**config.mk**
```make
export PLATFORM = ihp-sg13g2
export DESIGN_NAME = instr_sequencer
export DESIGN_NICKNAME = d
export VERILOG_FILES = /design/src/rtl/tetris_pkg.sv /design/src/rtl/instr_sequencer.sv
export SDC_FILE = /design/constraint.sdc
export NUM_CORES = 1
export LEC_CHECK = 0
export BUFFER_PORTS_ARGS = -buffer_cell sg13g2_buf_2
export CORE_MARGIN = 20
export CORE_UTILIZATION = 35
export CTS_CLUSTER_DIAMETER = 40
export DETAILED_ROUTE_END_ITERATION = 6
export SYNTH_ARGS = -nofsm -noshare
export SYNTH_HDL_FRONTEND = slang
export SYNTH_SLANG_ARGS = --single-unit
export TNS_END_PERCENT = 10
```
**constraint.sdc**
```tcl
create_clock -name clk -period 1.6 [get_ports clk]
set_input_delay 0.08 -clock clk [delete_from_list [all_inputs] [get_ports clk]]
set_output_delay 0.08 -clock clk [all_outputs]
set_load 0.005 [all_outputs]
```
**src/rtl/tetris_pkg.sv**
```systemverilog
// Shared definitions for the scripted command source: opcodes, sequencer
// states and helpers that split a ROM word into opcode and operand.
package tetris_pkg;

    localparam int unsigned OP_NOP  = 32'h00;
    localparam int unsigned OP_EMIT = 32'h01;
    localparam int unsigned OP_WAIT = 32'h02;
    localparam int unsigned OP_JUMP = 32'h03;
    localparam int unsigned OP_HALT = 32'h04;

    typedef enum logic [2:0] {
        IDLE,
        FETCH,
        EXEC,
        EMIT,
        WAIT,
        HALT
    } seq_state_t;

    // Words are passed zero-extended to 64 bits so one helper serves any WIDTH.
    function automatic logic [31:0] opcode_of(input logic [63:0] word, input int w);
        logic [63:0] mask;
        mask = (64'd1 << w) - 64'd1;
        return 32'((word >> w) & mask);
    endfunction

    function automatic logic [31:0] operand_of(input logic [63:0] word, input int w);
        logic [63:0] mask;
        mask = (64'd1 << w) - 64'd1;
        return 32'(word & mask);
    endfunction

endpackage

```
**src/rtl/instr_sequencer.sv**
```systemverilog
// Read-side master for the instructions ROM: fetches, decodes and executes
// NOP/EMIT/WAIT/JUMP/HALT, offering EMIT payloads over a valid/ready handshake.
module instr_sequencer
    import tetris_pkg::*;
#(
    parameter int WIDTH               = 8,
    parameter int INSTRACTION_NUMBERS = 4
) (
    input  logic                 clk,
    input  logic                 rst,
    input  logic                 start,
    input  logic                 tick,
    output logic [WIDTH-1:0]     curr_command,
    input  logic [2*WIDTH-1:0]   rom_data,
    output logic                 cmd_valid,
    output logic [WIDTH-1:0]     cmd_data,
    input  logic                 cmd_ready,
    output logic                 busy,
    output logic                 halted,
    output logic                 illegal
);

    localparam logic [WIDTH-1:0] PC_LAST = WIDTH'(INSTRACTION_NUMBERS - 1);

    seq_state_t           state, state_nxt;
    logic [WIDTH-1:0]     pc, pc_nxt;
    logic [2*WIDTH-1:0]   instr_reg, instr_nxt;
    logic [WIDTH-1:0]     wait_cnt, wait_nxt;
    logic                 cmd_valid_nxt;
    logic [WIDTH-1:0]     cmd_data_nxt;
    logic                 illegal_nxt;
    logic [WIDTH-1:0]     opcode;
    logic [WIDTH-1:0]     operand;

    // The program counter wraps inside the ROM so it can never address past it.
    function automatic logic [WIDTH-1:0] next_pc(input logic [WIDTH-1:0] p);
        return (p == PC_LAST) ? '0 : p + WIDTH'(1);
    endfunction

    assign opcode  = WIDTH'(opcode_of(64'(instr_reg), WIDTH));
    assign operand = WIDTH'(operand_of(64'(instr_reg), WIDTH));

    always_ff @(posedge clk or posedge rst) begin
        if (rst) begin
            state     <= IDLE;
            pc        <= '0;
            instr_reg <= '0;
            wait_cnt  <= '0;
            cmd_valid <= 1'b0;
            cmd_data  <= '0;
            illegal   <= 1'b0;
        end else begin
            state     <= state_nxt;
            pc        <= pc_nxt;
            instr_reg <= instr_nxt;
            wait_cnt  <= wait_nxt;
            cmd_valid <= cmd_valid_nxt;
            cmd_data  <= cmd_data_nxt;
            illegal   <= illegal_nxt;
        end
    end

    always_comb begin
        state_nxt     = state;
        pc_nxt        = pc;
        instr_nxt     = instr_reg;
        wait_nxt      = wait_cnt;
        cmd_valid_nxt = cmd_valid;
        cmd_data_nxt  = cmd_data;
        illegal_nxt   = illegal;

        case (state)
            IDLE, HALT: begin
                if (start) begin
                    state_nxt   = FETCH;
                    pc_nxt      = '0;
                    illegal_nxt = 1'b0;
                end
            end
            FETCH: begin
                instr_nxt = rom_data;
                state_nxt = EXEC;
            end
            EXEC: begin
                case (32'(opcode))
                    OP_NOP: begin
                        pc_nxt    = next_pc(pc);
                        state_nxt = FETCH;
                    end
                    OP_EMIT: begin
                        // Registered here so valid and payload appear together on EMIT entry.
                        cmd_valid_nxt = 1'b1;
                        cmd_data_nxt  = operand;
                        state_nxt     = EMIT;
                    end
                    OP_WAIT: begin
                        if (operand == '0) begin
                            pc_nxt    = next_pc(pc);
                            state_nxt = FETCH;
                        end else begin
                            wait_nxt  = operand;
                            state_nxt = WAIT;
                        end
                    end
                    OP_JUMP: begin
                        if (32'(operand) < 32'(INSTRACTION_NUMBERS)) begin
                            pc_nxt = operand;
                        end else begin
                            pc_nxt      = '0;
                            illegal_nxt = 1'b1;
                        end
                        state_nxt = FETCH;
                    end
                    OP_HALT: begin
                        state_nxt = HALT;
                    end
                    default: begin
                        pc_nxt      = next_pc(pc);
                        illegal_nxt = 1'b1;
                        state_nxt   = FETCH;
                    end
                endcase
            end
            EMIT: begin
                if (cmd_ready) begin
                    cmd_valid_nxt = 1'b0;
                    pc_nxt        = next_pc(pc);
                    state_nxt     = FETCH;
                end
            end
            WAIT: begin
                // Only ticks seen in this state count towards the delay.
                if (tick) begin
                    wait_nxt = wait_cnt - WIDTH'(1);
                    if (wait_cnt == WIDTH'(1)) begin
                        pc_nxt    = next_pc(pc);
                        state_nxt = FETCH;
                    end
                end
            end
            default: begin
                state_nxt = IDLE;
            end
        endcase
    end

    assign curr_command = pc;
    assign busy         = (state != IDLE) && (state != HALT);
    assign halted       = (state == HALT);

endmodule

```
==> results of run 1 <==
## per-layer routing
metal	share of wire, %	vias up	global-route usage [%]	routed length [µm]
Metal1	-	1012	-	-
Metal2	54	882	12.53	4250
Metal3	45	26	8.100	3567
Metal4	1.3	0	0	104
Metal5	0	-	0	0
## synthesized netlist by cell type (all sizes together) (6+ instances only)
library cell | number | area [µm²]
nor3 | 11 | 107.0
a21o | 8 | 101.6
buf | 10 | 132.5
nor4 | 7 | 108.9
inv | 14 | 76.20
or2 | 6 | 54.43
nor2b | 6 | 54.43
o21ai | 31 | 281.2
mux2 | 21 | 382.8
dfrbpq | 45 | 2204
nor2 | 16 | 116.1
nand3 | 11 | 99.79
and2 | 10 | 90.72
nand2 | 10 | 72.58
a21oi | 14 | 137.9
## per-stage QoR
stage / hold WS (ns) / area (µm²) / std cells
global route: 0.01308 / 4830 / 306
global placement: 0.2472 / 4634 / 291
finish: 0.03321 / 4830 / 306
detailed placement: 0.2465 / 4634 / 291
floorplan: 0.1756 / 4248 / 240
CTS: 0.001269 / 4814 / 305
## how the worst min path moves through the flow
stage	end	slack, ns
2_1_floorplan	instr_reg[10]$_DFFE_PP0P_	0.18
3_5_place_dp	instr_reg[10]$_DFFE_PP0P_	0.25
6_report	instr_reg[11]$_DFFE_PP0P_	0.03
4_1_cts	instr_reg[4]$_DFFE_PP0P_	0.001
3_3_place_gp	instr_reg[10]$_DFFE_PP0P_	0.25
5_1_grt	instr_reg[11]$_DFFE_PP0P_	0.01
## critical path, cell delays in order, from the launching register on
cell and delay (ns):
dfrbpq_1 0.22, nor2b_1 0.17, nand4_1 0.19, nor4_2 0.17
or4_1 0.15, buf_1 0.18, mux2_2 0.22
## area by class of cell
class | count | area [µm²] | area share [%]
multi-input combinational | 171 | 1834 | 37.98
clock buffer | 9 | 130.6 | 2.705
inverter | 14 | 76.20 | 1.578
timing repair buffer | 64 | 567.9 | 11.76
sequential | 45 | 2205 | 45.64
clock inverter | 3 | 16.33 | 0.3381
## report_power, final
group	internal (mW)	switching, mW	total (mW)
logic	0.318	0.294	0.611
clock network	0.212	0.251	0.464
registers	1.88	0.190	2.07
total	2.41	0.734	3.14
## logic make-up (layout without fill, tap and decap cells)
family                 after synthesis  count (layout)
AO/OA/AOI/OAI                       57              57
AND/OR/NAND/NOR                     91              91
flip-flops                          45              45
XOR/XNOR                             2               2
buffers and inverters               24              90
multiplexers                        21              21
## timing repair
| item | 4_1_cts | 5_1_grt |
|---|---|---|
| endpoints found under the hold margin | 2 | 1 |
| hold buffers | 2 | 1 |
| gates resized for setup | 0 | 0 |
==> qor.txt, run 1 <==
Setup violators final: 0
CTS max path bufs: 2
Simple-gate share of the synthesized area: 20.21%
Final ANT Viol Nets: 0
Crit end category: flip-flop
Worst Hold Class: in -> reg
Clock sink total: 45
Die Wd: 150.2 µm
Total global-route track usage: 5.030%
Fin nets: 326
Total negative setup slack: 0 ns
Clk slew on worst S/H paths: 0.05 ns
Flop-to-flop setup slack: 0.20 ns
Arrival time worst endpoint: 1.52 ns
Worst r2r src: instr_reg[9]$_DFFE_PP0P_
IO Pins: 41
Leakage: 446.5 nW
H-tree depth: 3
Tap Count: 0
Rel. slew slack: 88.92%
Xor and xnor area share after synthesis: 0.6835%
Layout cell share with drive strength beyond 1: 18.95%
Util after Layout: 41.52%
Power density over the cells: 650.3 nW/µm²
Worst Tran Pin Value: 0.2779 ns
Maxcap violations: 0
Cell variety after synth: 30
Worst VDD drop: 6.700 mV
Die Area: 22550 µm²
Fmax: 712.6 MHz
Commonest non-fill, non-tap cell in the layout: dfrbpq_1
Area of the core: 11630 µm²
WHS Path Cells: 2
Initial antenna violation count: 0
Wire per inst: 25.89 µm
Fin. Hold Viols: 0
Post-synthesis mux area share: 9.014%
Chip height: 150.2 µm
Pre-CTS WS: 0.2129 ns
Post-synthesis compound-gate area fraction: 13.28%
Netlist Area Pre-Place: 4248 µm²
Routed vias: 1920
CTS tree: done
Max FFs per register: 16
Flops & latches, synth: 45
Worst setup path end: curr_command[0]$_DFFE_PP0P_
Hpwl dp: 5.962 mm
Average cell area after synthesis: 17.70 µm²
FP Rows: 28
Main combinational cell family by area after synthesis: simple AND/OR/NAND/NOR gates
YS warnings: 1
Worst Setup Start Kind: flip-flop
Worst-skew pair later-pin latency: 0.23 ns
Area grow syn2layout: 13.71%
DRC: 0
PnR worst setup slack: 0.1967 ns
RSZ-0062 raised after global routing: false
Vias in the first global route: 1958
Outcome: complete, no violations
Crit Path Max Fanout: 8
Period minus WS final: 1.403 ns
Class of the most critical setup path: reg -> reg
1st-iter DRT viols: 103
Reg2reg end: curr_command[0]$_DFFE_PP0P_
Overall Power: 3.141 mW
Post-synthesis sequential area ratio: 51.90%
Syn Inst Count: 240
Largest net degree at the start of global routing: 9
N_diodes: 0
PortBufs: 40
Worst EP required: 1.72 ns
Total grt overflow: 0
Hold Path Origin: rom_data[11]
Top_reg_cell synth: dfrbpq_1
Fillers: 723
Synth Net Count: 261
GP Congestion: 0.5135
FF-to-FF path depth: 6
Fin. max-slew vios: 0
Max-fanout violation count: 0
CTS buffer count: 9
Global-route wire length before repair: 12.33 mm
Initial Util: 36.51%
Postcts setup bufs: 0
Clk root buf: buf_4
Worst setup path start: instr_reg[9]$_DFFE_PP0P_
Most frequent cells in the layout: dfrbpq_1 (45), buf_2 (42), o21ai_1 (31), mux2_1 (20), buf_1 (19)
Drt pass-1 iters: 4
Period Utilization, post-route: 87.71%
Clock skew: 0.007282 ns
Routed vias/inst: 6.275
Total Routed Length: 7.922 mm
No activity file was read; power rests on OpenSTA's default activity.
==> run 2: changes to the inputs <==
Settings changed: CORE_UTILIZATION 35 to 50, HOLD_SLACK_MARGIN set to 0.02, PLACE_DENSITY set to 0.73.
==> run 2 against run 1 <==
  * Largest power group unchanged
  * Worst hold slack improved by 0.010 ns
  * Cell count decreased by 0.33%
  * First-iteration DRC count decreased by 6.8%
  * Count of clock-buffer cells in the layout unchanged
  * Utilization increased by 19 points
  * Via count decreased by 2.4%
  * Die area decreased by 23%
  * Combinational power about the same
  * Worst setup slack got worse by 0.039 ns
==> qor.txt, run 2 (same netlist as run 1, synthesis figures left out) <==
Power density over the cells: 650.3 nW/µm² (about the same)
Clock skew: 0.006786 ns (was 0.007282 ns)
Area of the core: 7971 µm² (was 11630 µm²)
Crit path buf inv count: 1 (unchanged)
Metal2 Usage GRT: 14.64% (was 12.53%)
Crit path max-delay family: simple AND/OR/NAND/NOR gates (unchanged)
Outcome: complete, no violations (unchanged)
FF/Latch Area: 2205 µm² (unchanged)
Hpwl dp: 5.939 mm (was 5.962 mm)
Dpl cells: 290 (was 291)
Routed vias/inst: 6.141 (was 6.275)
Total global-route track usage: 6.135% (was 5.030%)
Die Area: 17470 µm² (was 22550 µm²)
Largest net degree at the start of global routing: 9 (unchanged)
Worst setup path start: instr_reg[9]$_DFFE_PP0P_ (unchanged)
Initial Util: 53.29% (was 36.51%)
Worst EP required: 1.71 ns (was 1.72 ns)
Clk root buf: buf_4 (unchanged)
Maxcap violations: 0 (unchanged)
Fmax: 693.1 MHz (was 712.6 MHz)
Leakage: 220.8 nW (was 446.5 nW)
FP Rows: 23 (was 28)
CTS tree: done (unchanged)
Initial antenna violation count: 0 (unchanged)
Arrival time worst endpoint: 1.55 ns (was 1.52 ns)
Worst Tran Pin Value: 0.3710 ns (was 0.2779 ns)
Worst VDD drop: 9.674 mV (was 6.700 mV)
Layout cell share with drive strength beyond 1: 19.02% (was 18.95%)
CTS max path bufs: 2 (unchanged)
Footprint of the multi-input gates: 1834 µm² (unchanged)
Fillers: 424 (was 723)
Crit end category: flip-flop (unchanged)
Rel. slew slack: 85.20% (was 88.92%)
Drt pass-1 iters: 4 (unchanged)
Total Routed Length: 7.575 mm (was 7.922 mm)
Hold Path Origin: rom_data[1] (was rom_data[11])
Cell Area, Placed: 4627 µm² (was 4634 µm²)
Clock sink total: 45 (unchanged)
Total grt overflow: 0 (unchanged)
Vias in the first global route: 1989 (was 1958)
RSZ-0062 raised after global routing: false (unchanged)
Worst-skew pair later-pin latency: 0.23 ns (about the same)
Crit Path Max Fanout: 6 (was 8)
Worst r2r src: instr_reg[9]$_DFFE_PP0P_ (unchanged)
Commonest non-fill, non-tap cell in the layout: dfrbpq_1 (unchanged)
CP max stage delay: 0.22 ns (about the same)
Routing usage on Metal3: 10.40% (was 8.100%)
Metal4 usage: 0% (unchanged)
Overall Power: 3.136 mW (was 3.141 mW)
Worst hold margin: 0.04363 ns (was 0.03321 ns)
Die Wd: 132.2 µm (was 150.2 µm)
Tap Count: 0 (unchanged)
GP Congestion: 0.5107 (was 0.5135)
Fin. max-slew vios: 0 (unchanged)
Finished Layout Cells: 305 (was 306)
Clk slew on worst S/H paths: 0.04 ns (was 0.05 ns)
Slowest cell on the critical path: dfrbpq_1 (unchanged)
Worst-path cell chain: nor2b_1 > nand4_1 > nor4_2 > or4_1 > buf_1 > mux2_2 (unchanged)
Global-route wire length before repair: 12.04 mm (was 12.33 mm)
GRT busiest layer: Metal2 (unchanged)
Fin. Hold Viols: 0 (unchanged)
Postcts setup bufs: 0 (unchanged)
N_diodes: 0 (unchanged)
Total negative setup slack: 0 ns (unchanged)
CTS buffer count: 9 (unchanged)
PortBufs: 40 (unchanged)
Setup violators final: 0 (unchanged)
Final ANT Viol Nets: 0 (unchanged)
Chip height: 132.2 µm (was 150.2 µm)
Max-fanout violation count: 0 (unchanged)
1st-iter DRT viols: 96 (was 103)
Period Utilization, post-route: 90.17% (was 87.71%)
Period minus WS final: 1.443 ns (was 1.403 ns)
IO Pins: 41 (unchanged)
Class of the most critical setup path: reg -> reg (unchanged)
H-tree depth: 3 (unchanged)
Worst Hold Class: in -> reg (unchanged)
Area grow syn2layout: 13.54% (was 13.71%)
Wire per inst: 24.84 µm (was 25.89 µm)
Most frequent cells in the layout: dfrbpq_1 (45), buf_2 (42), o21ai_1 (31), mux2_1 (20), buf_1 (18) (was dfrbpq_1 (45), buf_2 (42), o21ai_1 (31), mux2_1 (20), buf_1 (19))
DRC: 0 (unchanged)
Finished Cell Area: 4823 µm² (was 4830 µm²)
Routed vias: 1873 (was 1920)
Fin nets: 325 (was 326)
Max FFs per register: 16 (unchanged)
Worst Setup Start Kind: flip-flop (unchanged)
[run 2: worst paths after layout]
kind,endpoint,slack (ns),cells past startpoint
max,curr_command[0]$_DFFE_PP0P_,0.16,6
min,instr_reg[1]$_DFFE_PP0P_,0.04,2
max reg2reg,curr_command[0]$_DFFE_PP0P_,0.16,6
min reg2reg,cmd_valid$_DFFE_PP0P_,0.30,2
max in group asynchronous,cmd_data[3]$_DFFE_PP0P_,0.97,4
min in group asynchronous,cmd_data[1]$_DFFE_PP0P_,0.13,2
[run 2: worst register-to-register path: stages, from the launching register on]
cell      delay [ns]
dfrbpq_1        0.22
nor2b_1         0.17
nand4_1         0.22
nor4_2          0.17
or4_1           0.20
buf_1           0.15
mux2_2          0.20
[run 2: metrics by stage]
step	setup slack, ns	util (%)
floorplan	0.3577	-
global placement	0.2099	58.05
detailed placement	0.1820	58.05
CTS	0.1699	60.51
global route	0.04241	60.51
finish	0.1573	60.51
[run 2: per-layer routing]
| layer | wire, µm | part of all wire [%] |
|---|---|---|
| Metal2 | 3939 | 52 |
| Metal3 | 3571 | 47 |
| Metal4 | 64 | 0.84 |
| Metal5 | 0 | 0 |
[run 2: power by group]
part           switching [mW]  internal (mW)  total [mW]
clock network           0.244          0.212       0.457
logic                   0.290          0.321       0.611
registers               0.192           1.88        2.07
[run 2: layout make-up]
class	instances	share of cell area, %
flip-flops and latches	45	45.71
multi-input cells	171	38.04
repair buffers	63	11.63
clock buffers	9	2.709
inverters	14	1.580
clock inverters	3	0.3386
[run 2: repair_timing]
action	CTS	global route
hold endpoints to repair	3	0
gates resized for setup	0	0
hold buffers	3	0
==> run 3: changes to the inputs <==
Settings changed: CTS_BUF_LIST set to sg13g2_buf_16.
==> run 3 against run 2 <==
  * Worst setup slack worse by 0.0010 ns
  * First-iteration DRC count up 2.1%
  * Via count is 0.85% higher
  * Count of clock-buffer cells in the layout unchanged
  * Critical path type unchanged
==> qor.txt, run 3 (same netlist as run 1, synthesis figures left out) <==
CTS max path bufs: 2 (unchanged)
Setup violators final: 0 (unchanged)
Fin nets: 322 (was 325)
Clk root buf: buf_16 (was buf_4)
Slowest cell on the critical path: nor4_1 (was dfrbpq_1)
H-tree depth: 3 (unchanged)
Initial Util: 53.29% (unchanged)
Drt pass-1 iters: 4 (unchanged)
FP Rows: 23 (unchanged)
Crit end category: flip-flop (unchanged)
Finished Cell Area: 5051 µm² (was 4823 µm²)
Rel. slew slack: 84.40% (was 85.20%)
Max FFs per register: 16 (unchanged)
Arrival time worst endpoint: 1.48 ns (was 1.55 ns)
Commonest non-fill, non-tap cell in the layout: dfrbpq_1 (unchanged)
PortBufs: 40 (unchanged)
Worst hold margin: 0.08097 ns (was 0.04363 ns)
Period Utilization, post-route: 90.23% (was 90.17%)
CP most frequent cell: nand3_1
Worst Setup Start Kind: flip-flop (unchanged)
RSZ-0062 raised after global routing: false (unchanged)
IO Pins: 41 (unchanged)
Area grow syn2layout: 18.92% (was 13.54%)
Metal3 routed WL: 3.645 mm (was 3.571 mm)
Period minus WS final: 1.444 ns (was 1.443 ns)
Tap Count: 0 (unchanged)
Clock skew: 0.002089 ns (was 0.006786 ns)
Total negative setup slack: 0 ns (unchanged)
Metal2 WL: 3.943 mm (was 3.939 mm)
Worst Hold Class: in -> reg (unchanged)
CTS tree: done (unchanged)
CTS buffer count: 9 (unchanged)
Total Routed Length: 7.663 mm (was 7.575 mm)
Overall Power: 3.851 mW (was 3.136 mW)
Vias in the first global route: 1981 (was 1989)
Worst Tran Pin Value: 0.3912 ns (was 0.3710 ns)
Worst-path cell chain: nor2b_1 > nand2_1 > nor4_1 > a21o_1 > nand3_1 > nand3_1 (was nor2b_1 > nand4_1 > nor4_2 > or4_1 > buf_1 > mux2_2)
Cts hold-fix bufs: 0 (was 3)
Leakage: 214.4 nW (was 220.8 nW)
Largest net degree at the start of global routing: 9 (unchanged)
Routed vias: 1889 (was 1873)
Max-fanout violation count: 0 (unchanged)
Routed Metal4 length: 73 µm (was 64 µm)
Crit Path Max Fanout: 8 (was 6)
Total global-route track usage: 6.234% (was 6.135%)
Worst EP required: 1.64 ns (was 1.71 ns)
Finished Layout Cells: 302 (was 305)
1st-iter DRT viols: 98 (was 96)
Class of the most critical setup path: reg -> reg (unchanged)
Fillers: 406 (was 424)
Most frequent cells in the layout: dfrbpq_1 (45), buf_2 (42), o21ai_1 (31), mux2_1 (20), buf_1 (18) (unchanged)
Total grt overflow: 0 (unchanged)
Worst VDD drop: 9.277 mV (was 9.674 mV)
Wire per inst: 25.37 µm (was 24.84 µm)
Postcts setup bufs: 0 (unchanged)
Cell Area, Placed: 4627 µm² (unchanged)
DRC: 0 (unchanged)
Outcome: complete, no violations (unchanged)
Fmax: 692.6 MHz (was 693.1 MHz)
CTS resizes: 0 (unchanged)
Chip height: 132.2 µm (unchanged)
Final ANT Viol Nets: 0 (unchanged)
Clock sink total: 45 (unchanged)
Clk slew on worst S/H paths: 0.02 ns (was 0.04 ns)
Power density over the cells: 762.4 nW/µm² (was 650.3 nW/µm²)
Initial antenna violation count: 0 (unchanged)
GP Congestion: 0.5107 (unchanged)
N_diodes: 0 (unchanged)
Worst-skew pair later-pin latency: 0.16 ns (was 0.23 ns)
Fin. Hold Viols: 0 (unchanged)
Area of the core: 7971 µm² (unchanged)
Dpl cells: 290 (unchanged)
Routed vias/inst: 6.255 (was 6.141)
Global-route wire length before repair: 12.11 mm (was 12.04 mm)
Fin. max-slew vios: 0 (unchanged)
Hpwl dp: 5.939 mm (unchanged)
CP max stage delay: 0.38 ns (was 0.22 ns)
Die Area: 17470 µm² (unchanged)
Layout cell share with drive strength beyond 1: 19.21% (was 19.02%)
Die Wd: 132.2 µm (unchanged)
Maxcap violations: 0 (unchanged)
[run 3: changes by cell type in the layout (fill, tap and decap cells not counted), sizes merged]
cell	previous run	this run
dlygate4sd3	3	0
[run 3: per-stage QoR]
stage	util [%]	setup WS, ns
finish	63.37	0.1563
global route	63.37	0.05155
CTS	63.37	0.1747
detailed placement	58.05	0.1820
global placement	58.05	0.2099
floorplan	-	0.3577
[run 3: cell type report]
cell class | instances | area, µm² | share of cell area, %
Inverter | 14 | 76.20 | 1.509
Clock buffer | 9 | 408.2 | 8.082
Timing Repair Buffer | 60 | 511.7 | 10.13
Sequential cell | 45 | 2205 | 43.64
Clock inverter | 3 | 16.33 | 0.3233
Multi-Input combinational cell | 171 | 1834 | 36.31
[run 3: where the power goes]
| group | internal [mW] | switching (mW) |
|---|---|---|
| Sequential | 1.89 | 0.194 |
| Clock | 0.822 | 0.342 |
| Combinational | 0.317 | 0.292 |
[run 3: path summary, 6_finish.rpt]
kind,end,depth (start not counted),start,slack (ns)
worst max-delay path,wait_cnt[6]$_DFFE_PP0P_,6,state[2]$_DFFE_PP0P_,0.16
worst min register to register,cmd_data[4]$_DFFE_PP0P_,2,cmd_data[4]$_DFFE_PP0P_,0.29
max in group asynchronous,instr_reg[4]$_DFFE_PP0P_,4,rst,0.90
worst min-delay path,instr_reg[8]$_DFFE_PP0P_,3,rom_data[8],0.08
worst max register to register,wait_cnt[6]$_DFFE_PP0P_,6,state[2]$_DFFE_PP0P_,0.16
min in group asynchronous,cmd_data[1]$_DFFE_PP0P_,2,rst,0.20
[run 3: critical path: cells and delay by family (launching register included)]
kind	cells	cell delay, ns
compound gates	1	0.16
flops	1	0.25
simple gates	5	0.92
[run 3: layer usage]
metal / GRT usage, % / share of wire (%) / vias to the layer above
Metal1: - / - / 1006
Metal5: 0 / 0 / -
Metal4: 0 / 0.95 / 0
Metal3: 10.48 / 48 / 16
Metal2: 14.99 / 51 / 867
